This run uses the ASAP7 PDK with modified .lib files. The gates' delay, capacitance and power values were changed, so the results differ from those of the original ASAP7. The other PDK files (.lef, .gds, wire RC) are unchanged.

===== src/rtl/audio_mem_scheduler_pkg.sv =====
// audio_mem_scheduler_pkg: shared state encoding and parameter defaults for the audio memory scheduler
package audio_mem_scheduler_pkg;
  localparam int AMS_ADDR_W  = 10;
  localparam int AMS_GAP_CYC = 2;
  typedef enum logic [1:0] {ST_IDLE, ST_GAP, ST_RECORD, ST_PLAY} state_t;
endpackage


===== src/rtl/audio_mem_scheduler_edge_detect.sv =====
// edge_detect: flags a 0->1 transition of a synchronised level against its registered copy
module edge_detect (
  input  logic big_clk,
  input  logic reset,
  input  logic btn,
  output logic rise
);
  logic q;
  // previous-cycle copy of the button level
  always_ff @(posedge big_clk or negedge reset)
    if (!reset) q <= 1'b0;
    else q <= btn;
  assign rise = btn & ~q;
endmodule


===== src/rtl/audio_mem_scheduler.sv =====
// audio_mem_scheduler: arbitrates a shared sample memory between recorder and player with a guard gap
module audio_mem_scheduler
  import audio_mem_scheduler_pkg::*;
#(
  parameter int ADDR_W  = AMS_ADDR_W,
  parameter int GAP_CYC = AMS_GAP_CYC
) (
  input  logic              big_clk,
  input  logic              reset,
  input  logic              record_btn,
  input  logic              play_btn,
  input  logic              rec_done,
  input  logic [3:0]        rec_we,
  input  logic [ADDR_W-1:0] rec_addr,
  input  logic [31:0]       rec_wdata,
  input  logic [ADDR_W-1:0] play_addr,
  output logic              rec_start,
  output logic              play_start,
  output logic              play_abort,
  output logic [ADDR_W-1:0] mem_addr,
  output logic [3:0]        mem_we,
  output logic [31:0]       mem_wdata,
  output logic [ADDR_W-1:0] rec_len,
  output logic              rec_valid,
  output logic              busy
);
  localparam int CW = $clog2(GAP_CYC + 1);
  logic rec_edge, play_edge, fresh, gap_done;
  state_t st, nxt, tgt, tgt_nxt;
  logic [CW-1:0] cnt, cnt_nxt;
  edge_detect u_rec_edge (.big_clk(big_clk), .reset(reset), .btn(record_btn), .rise(rec_edge));
  edge_detect u_play_edge (.big_clk(big_clk), .reset(reset), .btn(play_btn), .rise(play_edge));
  assign gap_done = cnt == CW'(GAP_CYC - 1);
  // state, gap target, gap counter and entry marker
  always_ff @(posedge big_clk or negedge reset)
    if (!reset) begin
      st    <= ST_IDLE;
      tgt   <= ST_RECORD;
      cnt   <= '0;
      fresh <= 1'b0;
    end else begin
      st    <= nxt;
      tgt   <= tgt_nxt;
      cnt   <= cnt_nxt;
      fresh <= nxt != st;
    end
  // next-state selection; record requests always win over play requests
  always_comb begin
    nxt     = st;
    tgt_nxt = tgt;
    cnt_nxt = cnt;
    case (st)
      ST_IDLE:
        if (rec_edge || (play_edge && rec_valid)) begin
          nxt     = ST_GAP;
          tgt_nxt = rec_edge ? ST_RECORD : ST_PLAY;
          cnt_nxt = '0;
        end
      ST_GAP:
        if (rec_edge && tgt == ST_PLAY) begin
          tgt_nxt = ST_RECORD;
          cnt_nxt = '0;
        end else if (gap_done) nxt = tgt;
        else cnt_nxt = cnt + 1'b1;
      ST_RECORD:
        if (rec_done) nxt = ST_IDLE;
      ST_PLAY:
        if (rec_edge) begin
          nxt     = ST_GAP;
          tgt_nxt = ST_RECORD;
          cnt_nxt = '0;
        end else if (play_addr == rec_len) nxt = ST_IDLE;
      default: nxt = ST_IDLE;
    endcase
  end
  // recording extent: cleared on entry to RECORD, grown by every write
  always_ff @(posedge big_clk or negedge reset)
    if (!reset) begin
      rec_len   <= '0;
      rec_valid <= 1'b0;
    end else if (st == ST_GAP && nxt == ST_RECORD) begin
      rec_len   <= '0;
      rec_valid <= 1'b0;
    end else if (st == ST_RECORD && rec_we != 4'h0) begin
      rec_valid <= 1'b1;
      if (rec_addr > rec_len) rec_len <= rec_addr;
    end
  // pulses and memory mux decoded from the current state
  always_comb begin
    busy       = st != ST_IDLE;
    rec_start  = st == ST_RECORD && fresh;
    play_start = st == ST_PLAY && fresh;
    play_abort = st == ST_PLAY && (rec_edge || play_addr == rec_len);
    mem_addr   = st == ST_RECORD ? rec_addr : st == ST_PLAY ? play_addr : '0;
    mem_we     = st == ST_RECORD ? rec_we : 4'h0;
    mem_wdata  = st == ST_RECORD ? rec_wdata : 32'h0;
  end
endmodule


===== config.mk =====
export PLATFORM = asap7
export DESIGN_NAME = audio_mem_scheduler
export DESIGN_NICKNAME = d
export VERILOG_FILES = /design/src/rtl/audio_mem_scheduler_pkg.sv /design/src/rtl/audio_mem_scheduler_edge_detect.sv /design/src/rtl/audio_mem_scheduler.sv
export SDC_FILE = /design/constraint.sdc
export NUM_CORES = 1
export LEC_CHECK = 0
export ABC_CLOCK_PERIOD_IN_PS = 290
export BUFFER_PORTS_ARGS = -buffer_cell BUFx2_ASAP7_75t_R
export CAP_MARGIN = 30
export CORE_UTILIZATION = 46
export CORNER = TC
export DETAILED_ROUTE_END_ITERATION = 8
export PLACE_DENSITY = 0.82
export RECOVER_POWER = 50
export SLEW_MARGIN = 10
export SYNTH_ARGS = -nofsm -noshare
export SYNTH_HDL_FRONTEND = slang
export SYNTH_HIERARCHICAL = 1
export SYNTH_MINIMUM_KEEP_SIZE = 0
export SYNTH_SLANG_ARGS = --single-unit
export TC_NLDM_LIB_FILES = /design/modified/asap7sc7p5t_AO_RVT_TT_nldm_211120.lib /design/modified/asap7sc7p5t_INVBUF_RVT_TT_nldm_220122.lib /design/modified/asap7sc7p5t_OA_RVT_TT_nldm_211120.lib /design/modified/asap7sc7p5t_SIMPLE_RVT_TT_nldm_211120.lib /design/modified/asap7sc7p5t_SEQ_RVT_TT_nldm_220123.lib

===== constraint.sdc =====
# times in ps, capacitances in fF
create_clock -name big_clk -period 290 [get_ports big_clk]
set_input_delay 58 -clock big_clk [delete_from_list [all_inputs] [get_ports big_clk]]
set_output_delay 58 -clock big_clk [all_outputs]
set_load 1 [all_outputs]

===== asap7_excerpts/config.mk =====
# From asap7/config.mk (excerpt)
# The design's config.mk overrides what is set with ?=.
export DONT_USE_CELLS          = *x1p*_ASAP7* *xp*_ASAP7*
export DONT_USE_CELLS          += SDF* ICG*
export PLACE_DENSITY ?= 0.60
export MIN_ROUTING_LAYER       ?= M2
export MIN_CLK_ROUTING_LAYER   ?= M4
export MAX_ROUTING_LAYER       ?= M7

===== asap7_excerpts/tech.lef =====
# From asap7/lef/asap7_tech_1x_201209.lef (excerpt)
LAYER M2
  TYPE ROUTING ;
  DIRECTION HORIZONTAL ;
  WIDTH 0.018 ;
  PITCH 0.045 0.036 ;
END M2
LAYER M3
  TYPE ROUTING ;
  DIRECTION VERTICAL ;
  PITCH 0.036 ;
  WIDTH 0.018 ;
END M3
LAYER M4
  TYPE ROUTING ;
  DIRECTION HORIZONTAL ;
  PITCH 0.048 ;
  WIDTH 0.024 ;
END M4
LAYER M5
  TYPE ROUTING ;
  DIRECTION VERTICAL ;
  PITCH 0.048 ;
  WIDTH 0.024 ;
END M5
LAYER M6
  TYPE ROUTING ;
  DIRECTION HORIZONTAL ;
  PITCH 0.064 ;
  WIDTH 0.032 ;
END M6
LAYER M7
  TYPE ROUTING ;
  DIRECTION VERTICAL ;
  PITCH 0.064 ;
  WIDTH 0.032 ;
  TYPE ROUTING ;
  DIRECTION VERTICAL ;
END M7
# From asap7/lef/asap7sc7p5t_28_R_1x_220121a.lef (excerpt)
SITE asap7sc7p5t
  CLASS CORE ;
  SIZE 0.054 BY 0.270 ;
END asap7sc7p5t

===== asap7_excerpts/setRC.tcl =====
# From asap7/setRC.tcl (excerpt)
# Resistance in kohm and capacitance in fF, per um of wire. Final timing uses extracted values instead.
set_layer_rc -layer M2 -resistance 4.62311E-02 -capacitance 1.84542E-01
set_layer_rc -layer M3 -resistance 3.63251E-02 -capacitance 1.53955E-01
set_layer_rc -layer M4 -resistance 2.03083E-02 -capacitance 1.89434E-01
set_layer_rc -layer M5 -resistance 1.93005E-02 -capacitance 1.71593E-01
set_layer_rc -layer M6 -resistance 1.18619E-02 -capacitance 1.76146E-01
set_layer_rc -layer M7 -resistance 1.25311E-02 -capacitance 1.47030E-01
set_wire_rc -signal -resistance 3.23151E-02 -capacitance 1.73323E-01
set_wire_rc -clock -resistance 5.13971E-02 -capacitance 1.44549E-01

===== asap7_excerpts/modified/cells.lib =====
/* modified .lib: these are not the original PDK's values */
/* An excerpt, not the whole library; the values are the modified ones that the flow read. It holds,
   for a selection of cell families, the type with the most instances after synthesis. Some cells of
   the worst setup path after layout are included. Some of that path's arcs have their delay table,
   with only the index points near the path's slews and loads. Of an arc's conditions, only those
   that set its delay on the path are kept. The other tables are samples, cut to their first index
   points. All files have the units and conditions of the first. Everything else is left out. */
/* /design/modified/asap7sc7p5t_AO_RVT_TT_nldm_211120.lib (modified) */
library (asap7sc7p5t_AO_RVT_TT_nldm_211120) {
  delay_model : table_lookup;
  capacitive_load_unit (1,ff);
  leakage_power_unit : "1pW";
  time_unit : "1ps";
  voltage_unit : "1V";
  input_threshold_pct_fall : 50;
  input_threshold_pct_rise : 50;
  nom_voltage : 0.7;
  output_threshold_pct_fall : 50;
  output_threshold_pct_rise : 50;
  slew_lower_threshold_pct_fall : 10;
  slew_lower_threshold_pct_rise : 10;
  slew_upper_threshold_pct_fall : 90;
  slew_upper_threshold_pct_rise : 90;
  lu_table_template (delay_template_7x7_x1) {
    variable_1 : input_net_transition;
    variable_2 : total_output_net_capacitance;
  }
  cell (AO21x1_ASAP7_75t_R) {
    area : 0.08748;
    leakage_power () {
      value : 188.066;
    }
    pin (Y) {
      direction : output;
      function : "(A1 * A2) + (B)";
    }
    pin (A1) {
      direction : input;
      capacitance : 0.561585;
      rise_capacitance : 0.561585;
      fall_capacitance : 0.552954;
    }
    pin (A2) {
      direction : input;
      capacitance : 0.57572;
      rise_capacitance : 0.57572;
      fall_capacitance : 0.575306;
    }
    pin (B) {
      direction : input;
      capacitance : 0.576444;
      rise_capacitance : 0.570155;
      fall_capacitance : 0.576444;
    }
  }
  cell (AO31x2_ASAP7_75t_R) {
    area : 0.23328;
    pin (Y) {
      direction : output;
      function : "(A1 * A2 * A3) + (B)";
      timing () {
        related_pin : "A2";
        timing_sense : positive_unate;
        timing_type : combinational;
        cell_rise (delay_template_7x7_x1) {
          index_1 ("20, 40, 80");
          index_2 ("1.44, 2.88, 5.76");
          values ( \
            "17.1806, 19.7413, 24.1998", \
            "19.9632, 22.5813, 27.0962", \
            "24.0504, 26.6974, 31.243" \
          );
        }
      }
    }
    pin (A1) {
      direction : input;
      capacitance : 1.11864;
      rise_capacitance : 1.10643;
      fall_capacitance : 1.11864;
    }
    pin (A2) {
      direction : input;
      capacitance : 1.04125;
      rise_capacitance : 1.04125;
      fall_capacitance : 1.03928;
    }
    pin (A3) {
      direction : input;
      capacitance : 1.03086;
      rise_capacitance : 1.03086;
      fall_capacitance : 1.02799;
    }
    pin (B) {
      direction : input;
      capacitance : 0.920893;
      rise_capacitance : 0.920893;
      fall_capacitance : 0.919651;
    }
  }
}
/* /design/modified/asap7sc7p5t_INVBUF_RVT_TT_nldm_220122.lib (modified) */
library (asap7sc7p5t_INVBUF_RVT_TT_nldm_211120) {
  lu_table_template (delay_template_7x7_x1) {
    variable_1 : input_net_transition;
    variable_2 : total_output_net_capacitance;
  }
  cell (BUFx2_ASAP7_75t_R) {
    area : 0.0729;
    leakage_power () {
      value : 197.818;
    }
    pin (Y) {
      direction : output;
      function : "A";
    }
    pin (A) {
      direction : input;
      capacitance : 0.507565;
      rise_capacitance : 0.507565;
      fall_capacitance : 0.507518;
    }
  }
  cell (BUFx3_ASAP7_75t_R) {
    area : 0.08748;
    pin (Y) {
      direction : output;
      function : "A";
      timing () {
        related_pin : "A";
        timing_sense : positive_unate;
        timing_type : combinational;
        cell_rise (delay_template_7x7_x1) {
          index_1 ("10, 20");
          index_2 ("1.44, 2.88");
          values ( \
            "16.9369, 19.3081", \
            "20.1953, 22.5429" \
          );
        }
      }
    }
    pin (A) {
      direction : input;
      capacitance : 0.59811;
      rise_capacitance : 0.59811;
      fall_capacitance : 0.598088;
    }
  }
  cell (INVx1_ASAP7_75t_R) {
    area : 0.04374;
    leakage_power () {
      value : 84.9236;
    }
    pin (Y) {
      direction : output;
      function : "!A";
      timing () {
        related_pin : "A";
        timing_sense : negative_unate;
        timing_type : combinational;
        cell_rise (delay_template_7x7_x1) {
          index_1 ("5, 10");
          index_2 ("0.72, 1.44");
          values ( \
            "6.00922, 8.56189", \
            "7.56844, 10.1058" \
          );
        }
      }
    }
    pin (A) {
      direction : input;
      capacitance : 0.737714;
      rise_capacitance : 0.737714;
      fall_capacitance : 0.73738;
    }
  }
}
/* /design/modified/asap7sc7p5t_OA_RVT_TT_nldm_211120.lib (modified) */
library (asap7sc7p5t_OA_RVT_TT_nldm_211120) {
  lu_table_template (delay_template_7x7_x1) {
    variable_1 : input_net_transition;
    variable_2 : total_output_net_capacitance;
  }
  cell (OA211x2_ASAP7_75t_R) {
    area : 0.11664;
    leakage_power () {
      value : 297.878;
    }
    pin (Y) {
      direction : output;
      function : "(A1 * B * C) + (A2 * B * C)";
      timing () {
        related_pin : "A1";
        timing_sense : positive_unate;
        timing_type : combinational;
        cell_rise (delay_template_7x7_x1) {
          index_1 ("5, 10");
          index_2 ("1.44, 2.88, 5.76");
          values ( \
            "21.0999, 24.4578, 30.0642", \
            "22.23, 25.5921, 31.1919" \
          );
        }
      }
    }
    pin (A1) {
      direction : input;
      capacitance : 0.614996;
      rise_capacitance : 0.608735;
      fall_capacitance : 0.614996;
    }
    pin (A2) {
      direction : input;
      capacitance : 0.651304;
      rise_capacitance : 0.65098;
      fall_capacitance : 0.651304;
    }
    pin (B) {
      direction : input;
      capacitance : 0.496203;
      rise_capacitance : 0.496203;
      fall_capacitance : 0.488312;
    }
    pin (C) {
      direction : input;
      capacitance : 0.509612;
      rise_capacitance : 0.509612;
      fall_capacitance : 0.498779;
    }
  }
}
/* /design/modified/asap7sc7p5t_SIMPLE_RVT_TT_nldm_211120.lib (modified) */
library (asap7sc7p5t_SIMPLE_RVT_TT_nldm_211120) {
  lu_table_template (delay_template_7x7_x1) {
    variable_1 : input_net_transition;
    variable_2 : total_output_net_capacitance;
  }
  power_lut_template (power_template_7x7_x1) {
    variable_1 : input_transition_time;
    variable_2 : total_output_net_capacitance;
  }
  cell (AND3x1_ASAP7_75t_R) {
    area : 0.08748;
    leakage_power () {
      value : 122.927;
    }
    pin (Y) {
      direction : output;
      function : "(A * B * C)";
      timing () {
        related_pin : "C";
        timing_sense : positive_unate;
        timing_type : combinational;
        cell_rise (delay_template_7x7_x1) {
          index_1 ("5, 10, 20");
          index_2 ("0.72, 1.44, 2.88");
          values ( \
            "26.7968, 31.1078, 38.5474", \
            "27.9271, 32.2307, 39.661", \
            "29.9412, 34.2335, 41.6459" \
          );
        }
      }
      internal_power () {
        related_pin : "C";
        rise_power (power_template_7x7_x1) {
          index_1 ("5, 10");
          index_2 ("0.72, 1.44");
          values ( \
            "0.157686, 0.164564", \
            "0.1525, 0.159064" \
          );
        }
      }
    }
    pin (A) {
      direction : input;
      capacitance : 0.719501;
      rise_capacitance : 0.718704;
      fall_capacitance : 0.719501;
    }
    pin (B) {
      direction : input;
      capacitance : 0.674678;
      rise_capacitance : 0.674678;
      fall_capacitance : 0.660143;
    }
    pin (C) {
      direction : input;
      capacitance : 0.673794;
      rise_capacitance : 0.673794;
      fall_capacitance : 0.657918;
    }
  }
  cell (AND4x1_ASAP7_75t_R) {
    area : 0.10206;
    pin (Y) {
      direction : output;
      function : "(A * B * C * D)";
      timing () {
        related_pin : "C";
        timing_sense : positive_unate;
        timing_type : combinational;
        cell_rise (delay_template_7x7_x1) {
          index_1 ("5, 10");
          index_2 ("0.72, 1.44, 2.88");
          values ( \
            "33.4911, 38.2771, 46.3015", \
            "34.6713, 39.4428, 47.4713" \
          );
        }
      }
    }
    pin (A) {
      direction : input;
      capacitance : 0.725436;
      rise_capacitance : 0.724025;
      fall_capacitance : 0.725436;
    }
    pin (B) {
      direction : input;
      capacitance : 0.674076;
      rise_capacitance : 0.674076;
      fall_capacitance : 0.660226;
    }
    pin (C) {
      direction : input;
      capacitance : 0.670151;
      rise_capacitance : 0.670151;
      fall_capacitance : 0.65403;
    }
    pin (D) {
      direction : input;
      capacitance : 0.69269;
      rise_capacitance : 0.69269;
      fall_capacitance : 0.676858;
    }
  }
  cell (MAJx2_ASAP7_75t_R) {
    area : 0.13122;
    leakage_power () {
      value : 214.339;
    }
    pin (Y) {
      direction : output;
      function : "(A * B) + (A * C) + (B * C)";
      timing () {
        related_pin : "A";
        timing_sense : positive_unate;
        timing_type : combinational;
        cell_rise (delay_template_7x7_x1) {
          index_1 ("5, 10");
          index_2 ("1.44, 2.88");
          values ( \
            "14.8284, 17.4597", \
            "15.8378, 18.4638" \
          );
        }
      }
    }
    pin (A) {
      direction : input;
      capacitance : 0.525904;
      rise_capacitance : 0.525584;
      fall_capacitance : 0.525904;
    }
    pin (B) {
      direction : input;
      capacitance : 0.992385;
      rise_capacitance : 0.984518;
      fall_capacitance : 0.992385;
    }
    pin (C) {
      direction : input;
      capacitance : 0.843929;
      rise_capacitance : 0.843929;
      fall_capacitance : 0.843197;
    }
  }
  cell (NAND2x1_ASAP7_75t_R) {
    area : 0.08748;
    leakage_power () {
      value : 97.622;
    }
    pin (Y) {
      direction : output;
      function : "(!A) + (!B)";
      timing () {
        related_pin : "A";
        timing_sense : negative_unate;
        timing_type : combinational;
        cell_rise (delay_template_7x7_x1) {
          index_1 ("5, 10");
          index_2 ("0.72, 1.44, 2.88");
          values ( \
            "12.245, 15.7427, 22.5649", \
            "14.2691, 17.8817, 24.6811" \
          );
        }
      }
    }
    pin (A) {
      direction : input;
      capacitance : 1.29714;
      rise_capacitance : 1.29714;
      fall_capacitance : 1.2497;
    }
    pin (B) {
      direction : input;
      capacitance : 1.29733;
      rise_capacitance : 1.29538;
      fall_capacitance : 1.29733;
    }
  }
  cell (NOR2x1_ASAP7_75t_R) {
    area : 0.08748;
    leakage_power () {
      value : 169.049;
    }
    pin (Y) {
      direction : output;
      function : "(!A * !B)";
      timing () {
        related_pin : "A";
        timing_sense : negative_unate;
        timing_type : combinational;
        cell_rise (delay_template_7x7_x1) {
          index_1 ("5, 10, 20");
          index_2 ("0.72, 1.44");
          values ( \
            "5.88756, 7.66735", \
            "6.84139, 8.63524", \
            "8.3558, 10.3519" \
          );
        }
      }
    }
    pin (A) {
      direction : input;
      capacitance : 1.12152;
      rise_capacitance : 1.07939;
      fall_capacitance : 1.12152;
    }
    pin (B) {
      direction : input;
      capacitance : 1.13924;
      rise_capacitance : 1.13924;
      fall_capacitance : 1.13648;
    }
  }
  cell (OR2x4_ASAP7_75t_R) {
    area : 0.11664;
    leakage_power () {
      value : 379.46;
    }
    pin (Y) {
      direction : output;
      function : "(A) + (B)";
      timing () {
        related_pin : "A";
        timing_sense : positive_unate;
        timing_type : combinational;
        cell_rise (delay_template_7x7_x1) {
          index_1 ("5, 10");
          index_2 ("2.88, 5.76");
          values ( \
            "15.5701, 17.9641", \
            "16.6249, 19.0333" \
          );
        }
      }
    }
    pin (A) {
      direction : input;
      capacitance : 0.616615;
      rise_capacitance : 0.60172;
      fall_capacitance : 0.616615;
    }
    pin (B) {
      direction : input;
      capacitance : 0.634343;
      rise_capacitance : 0.634343;
      fall_capacitance : 0.634079;
    }
  }
  cell (TIEHIx1_ASAP7_75t_R) {
    area : 0.04374;
    leakage_power () {
      value : 1.01713;
    }
    pin (H) {
      direction : output;
      function : "1";
    }
  }
  cell (XOR2x2_ASAP7_75t_R) {
    area : 0.16038;
    leakage_power () {
      value : 497.734;
    }
    pin (Y) {
      direction : output;
      function : "(A * !B) + (!A * B)";
      timing () {
        related_pin : "A";
        timing_sense : negative_unate;
        timing_type : combinational;
        when : "B";
        cell_rise (delay_template_7x7_x1) {
          index_1 ("20, 40");
          index_2 ("1.44, 2.88");
          values ( \
            "25.1968, 27.7565", \
            "28.7201, 31.3054" \
          );
        }
      }
      internal_power () {
        related_pin : "B";
        when : "!A";
        rise_power (power_template_7x7_x1) {
          index_1 ("5, 10, 20");
          index_2 ("1.44, 2.88");
          values ( \
            "0.194098, 0.200168", \
            "0.191351, 0.197756", \
            "0.188619, 0.194322" \
          );
        }
      }
    }
    pin (A) {
      direction : input;
      capacitance : 1.12342;
      rise_capacitance : 1.02376;
      fall_capacitance : 1.12342;
    }
    pin (B) {
      direction : input;
      capacitance : 1.18588;
      rise_capacitance : 1.18588;
      fall_capacitance : 1.17649;
    }
  }
}
/* /design/modified/asap7sc7p5t_SEQ_RVT_TT_nldm_220123.lib (modified) */
library (asap7sc7p5t_SEQ_RVT_TT_nldm_220123) {
  lu_table_template (delay_template_7x7) {
    variable_1 : input_net_transition;
    variable_2 : total_output_net_capacitance;
  }
  power_lut_template (passive_power_template_7x1) {
    variable_1 : input_transition_time;
  }
  cell (DFFASRHQNx1_ASAP7_75t_R) {
    area : 0.37908;
    leakage_power () {
      value : 484.772;
    }
    pin (QN) {
      direction : output;
      function : "IQN";
      timing () {
        related_pin : "CLK";
        timing_sense : non_unate;
        timing_type : rising_edge;
        cell_fall (delay_template_7x7) {
          index_1 ("20, 40");
          index_2 ("1.44, 2.88");
          values ( \
            "45.5162, 52.0605", \
            "49.595, 56.1412" \
          );
        }
      }
    }
    pin (CLK) {
      direction : input;
      capacitance : 0.564737;
      rise_capacitance : 0.564737;
      fall_capacitance : 0.562537;
      internal_power () {
        when : "(!D * !RESETN * !SETN * !QN)";
        rise_power (passive_power_template_7x1) {
          index_1 ("5, 10");
          values ( \
            "0.242983, 0.240338" \
          );
        }
      }
    }
    pin (D) {
      direction : input;
      capacitance : 0.685248;
      rise_capacitance : 0.685248;
      fall_capacitance : 0.681681;
    }
    pin (RESETN) {
      direction : input;
      capacitance : 0.902544;
      rise_capacitance : 0.902544;
      fall_capacitance : 0.899535;
    }
    pin (SETN) {
      direction : input;
      capacitance : 1.31693;
      rise_capacitance : 1.31423;
      fall_capacitance : 1.31693;
    }
    ff (IQN,IQNN) {
      clear : "!SETN";
      clocked_on : "CLK";
      next_state : "!D";
      preset : "!RESETN";
    }
  }
}

# results with the modified .lib
Use of the excerpt's cells after synthesis
instances and area
  cell type         number  area (um^2)
  AND3x1            53      4.636
  INVx1             21      0.919
  DFFASRHQNx1       19      7.203
  AO21x1            17      1.487
  XOR2x2            16      2.566
  BUFx2             13      0.948
  NAND2x1           5       0.437
  AO31x2            3       0.700
  OA211x2           3       0.350
  OR2x4             3       0.350
  NOR2x1            3       0.262
  TIEHIx1           3       0.131
  MAJx2             2       0.262
  AND4x1            2       0.204
  other types (18)  59      6.430
  all cells         222     26.886

Cell delays on the worst setup path of the routed design
Extracted parasitics: loads include the wires, and delays are computed at the effective capacitance, not at the whole load.

start of the path
  path type = register to output
  launch clock arrival = 48.4 ps

arcs
  cell type    timing arc  edge in and out  wire delay to the input (ps)  input transition (ps)  load capacitance (fF)  arc delay (ps)
  DFFASRHQNx1  CLK->QN     rise->fall       0.0                           39.6                   1.99                   52.0
  XOR2x2       A->Y        fall->rise       0.2                           23.4                   1.15                   25.3
  AND4x1       C->Y        rise->rise       0.1                           7.7                    2.08                   42.3
  AO31x2       A2->Y       rise->rise       0.3                           30.8                   1.70                   19.1
  AND3x1       C->Y        rise->rise       0.1                           10.1                   0.79                   28.4
  BUFx3        A->Y        rise->rise       0.0                           16.0                   1.30                   18.6

end of the path
  data arrival time = 234.9 ps
  data required time = 232.0 ps
  setup slack = -2.9 ps

# results with the modified .lib
==> flow_metrics.py <==
metrics = {
    "die": {
        "fp.dieH_um": 9.65,
        "rows": 28,
        "ios": 122,
        "core_sq_um": 57.6,
        "die_x_um": 9.65,
        "die_area_sq_um": 93.0,
        "initial_utilization_pct": 46.7,
    },
    "grt": {
        "grt_max_degree": 48,
        "grt_pass1_wl_um": 1100,
        "grt_usage_pct": 9.47,
        "overflow": 0,
        "grt_pass1_vias": 2432,
    },
    "setup_path": {
        "reg2regPathDepth": 8,
        "startpoint": "rec_len[5]$_DFFE_PN0P_",
        "r2r_slack_ps": 9,
        "cp_slowest_cell": "DFFASRHQNx1",
        "rr_endpoint": "rec_len[1]$_DFFE_PN0P_",
        "worstReg2RegStart": "rec_len[5]$_DFFE_PN0P_",
        "crit_chain": "XOR2x2 -> AND4x1 -> AO31x2 -> AND3x1 -> BUFx3",
        "critPathKind": "reg -> out",
        "cp.required_ps": 232,
        "cp_max_fo": 2,
        "max_stage_delay_ps": 52,
        "crit_path_end": "play_abort",
        "worstSetupEndpointType": "output pin",
        "worstPathArrival_ps": 235,
        "startpoint_type": "flop",
    },
    "clocking": {
        "clk_pin_slew_ps": 40,
        "htreeDepth": 1,
        "cts_buffers": 3,
        "clock_latency_ps": 49,
        "clk_path_buf_depth": 2,
        "clock-sinks": 19,
        "cts_hold_buffers": 0,
        "cts_tree": "built",
        "root_buffer": "BUFx2",
    },
    "cells_and_area": {
        "mostFrequentLayoutCell": "BUFx2",
        "drive_gt1_share_pct": 58.4,
        "final_nets": 427,
        "final_area_sq_um": 39.1,
        "seq_area_sq_um": 7.20,
        "final_cell_mix": "123 x BUFx2, 53 x AND3x1, 22 x AND2x2",
        "final_util_pct": 67.9,
        "areaGrowthSynthToFinish_pct": 45.3,
        "fillers": 324,
        "diodes": 0,
        "multi_input_area_sq_um": 17.5,
    },
    "detailed_routing": {
        "antenna_left": 0,
        "wl_m2_um": 236,
        "routed.top_layer": "M5",
        "drt_iter0_markers": 48,
        "wl_m3_um": 327,
        "first_pass_iters": 3,
        "vias_per_cell": 6.24,
        "dr_total_vias": 2627,
        "wl_m4_um": 116,
        "remaining_drc_errors": 0,
        "post_drt_wl_per_cell_um": 1.76,
        "drt_wl_total_um": 740,
    },
    "timing": {
        "timing.final.crit_share_pct": 101,
        "finalSetupViolCount": 3,
        "max_slew_margin_pct": 68.9,
        "drv_slew": 0,
        "worstMarginPinSlew_ps": 99.5,
        "timing_hold_violations_final": 0,
        "skew_ps": 5.75,
        "rsz0062_at_grt": "yes",
        "fin_crit_ps": 293,
        "whs_ps": 13.1,
        "fin_ws_ps": -2.90,
        "fmax_mhz": 3410,
    },
    "place": {
        "postPlaceCellArea_sq_um": 37.3,
        "gp_congestion": 0.539,
        "hpwl_um": 578,
        "portBuffers": 121,
    },
    "yosys": {
        "ys_top_cells_by_area": "DFFASRHQNx1 27%, AND3x1 17%, XOR2x2 9.5%",
        "avgSynthCellArea_sq_um": 0.121,
        "yosys_warnings": 34,
        "yosys.area.top_type": "DFFASRHQNx1",
        "synthFlopType": "DFFASRHQNx1",
        "ys_ff_latch": 19,
        "syn_area_sq_um": 26.9,
        "netlist.area_leader.share_pct": 26.8,
        "synth_cells": 222,
        "async_flop_share_pct": 100,
        "synthDistinctLibCells": 32,
        "yosysSeqAreaShare_pct": 26.8,
    },
    "power_and_ir_drop": {
        "power_density_mw_per_mm2": 22600,
        "power.leakage_nw": 48.7,
        "ir_drop_uv": 7020,
        "total_power_mw": 0.883,
    },
    "run": {
        "maxCapViolations": 0,
    },
    "min_path": {
        "min_path_cells": 1,
        "hold_class": "in -> reg",
    },
    "outcome": {
        "status": "complete, but fails checks",
        "violations": "negative setup slack",
    },
}
## power breakdown
part | internal, mW | switching, mW
Combinational | 0.407 | 0.288
Clock | 0.0168 | 0.0278
Sequential | 0.109 | 0.0348
## metrics by stage
| stage | cells | TNS, ps | worst slack, ps |
|---|---|---|---|
| after CTS | 418 | -11.3 | -2.17 |
| after global placement | 404 | 0 | 23.4 |
| after global routing | 421 | -50.0 | -7.91 |
| after floorplan | 238 | 0 | 53.6 |
| after detailed placement | 404 | 0 | 20.4 |
| final | 421 | -4.33 | -2.90 |
## flip-flops by register name, summed over array words and instances, names as in the netlist
| signal | flops |
|---|---|
| cnt | 2 |
| fresh | 1 |
| rec_len | 10 |
| rec_valid | 1 |
| st | 2 |
| tgt | 1 |
| u_play_edge/q | 1 |
| u_rec_edge/q | 1 |
## critical path: cells and delay by family, from the launching register on
family / cells / cell delay [ps]
simple gates: 2 / 71
flops: 1 / 52
xor+xnor: 1 / 25
compound gates: 1 / 19
buf+inv: 1 / 19
## cell families (layout without fill, tap and decap cells)
| group | Yosys count | after routing | share of synthesized area (%) |
|---|---|---|---|
| AND/OR/NAND/NOR | 103 | 103 | 36.8 |
| adder cells (fa/ha/maj) | 2 | 2 | 0.976 |
| buffers and inverters | 36 | 163 | 7.70 |
| AO/OA/AOI/OAI | 43 | 43 | 17.7 |
| other | 3 | 19 | 0.488 |
| XOR/XNOR | 16 | 16 | 9.54 |
| flip-flops | 19 | 19 | 26.8 |
## routing by layer
| metal | up-vias | track usage (%) |
|---|---|---|
| M1 | 1027 | - |
| M2 | 1311 | 20.1 |
| M3 | 218 | 18.4 |
| M4 | 71 | 3.54 |
| M5 | 0 | 4.40 |
| M6 | 0 | 0 |
| M7 | - | 0 |
## cell type report
| class | count | area share (%) |
|---|---|---|
| timing repair buffer | 137 | 27.2 |
| inverter | 22 | 2.57 |
| sequential | 19 | 18.4 |
| clock buffer | 4 | 0.784 |
| multi-input combinational | 164 | 44.7 |
| tie | 19 | 2.13 |
| tap | 56 | 4.18 |
## timing repair
item | CTS | global route
setup endpoints to repair | 47 | 47
setup buffers | 10 | 3
pin swaps | 1 | 3
resized for setup | 3 | 5
cloned | 0 | 0
## cells in the mapped netlist (all sizes together), types with 3 or more instances
cell type	instances
AND3	53
AO21	27
AND2	24
INV	22
DFFASRHQN	19
XOR2	16
BUF	14
OR2	6
NAND2	5
AND4	4
AO31	3
NOR2	3
OA211	3
TIEHI	3
## worst min-delay path by stage
stage,start,endpoint,slack (ps)
6_report,play_btn,u_play_edge/q$_DFF_PN0_,13
5_1_grt,play_btn,u_play_edge/q$_DFF_PN0_,11
4_1_cts,play_btn,u_play_edge/q$_DFF_PN0_,13
3_5_place_dp,cnt[1]$_DFFE_PN0P_,cnt[1]$_DFFE_PN0P_,42
3_3_place_gp,cnt[1]$_DFFE_PN0P_,cnt[1]$_DFFE_PN0P_,42
2_1_floorplan,cnt[1]$_DFFE_PN0P_,cnt[1]$_DFFE_PN0P_,41
No activity file was read; power rests on OpenSTA's default activity.
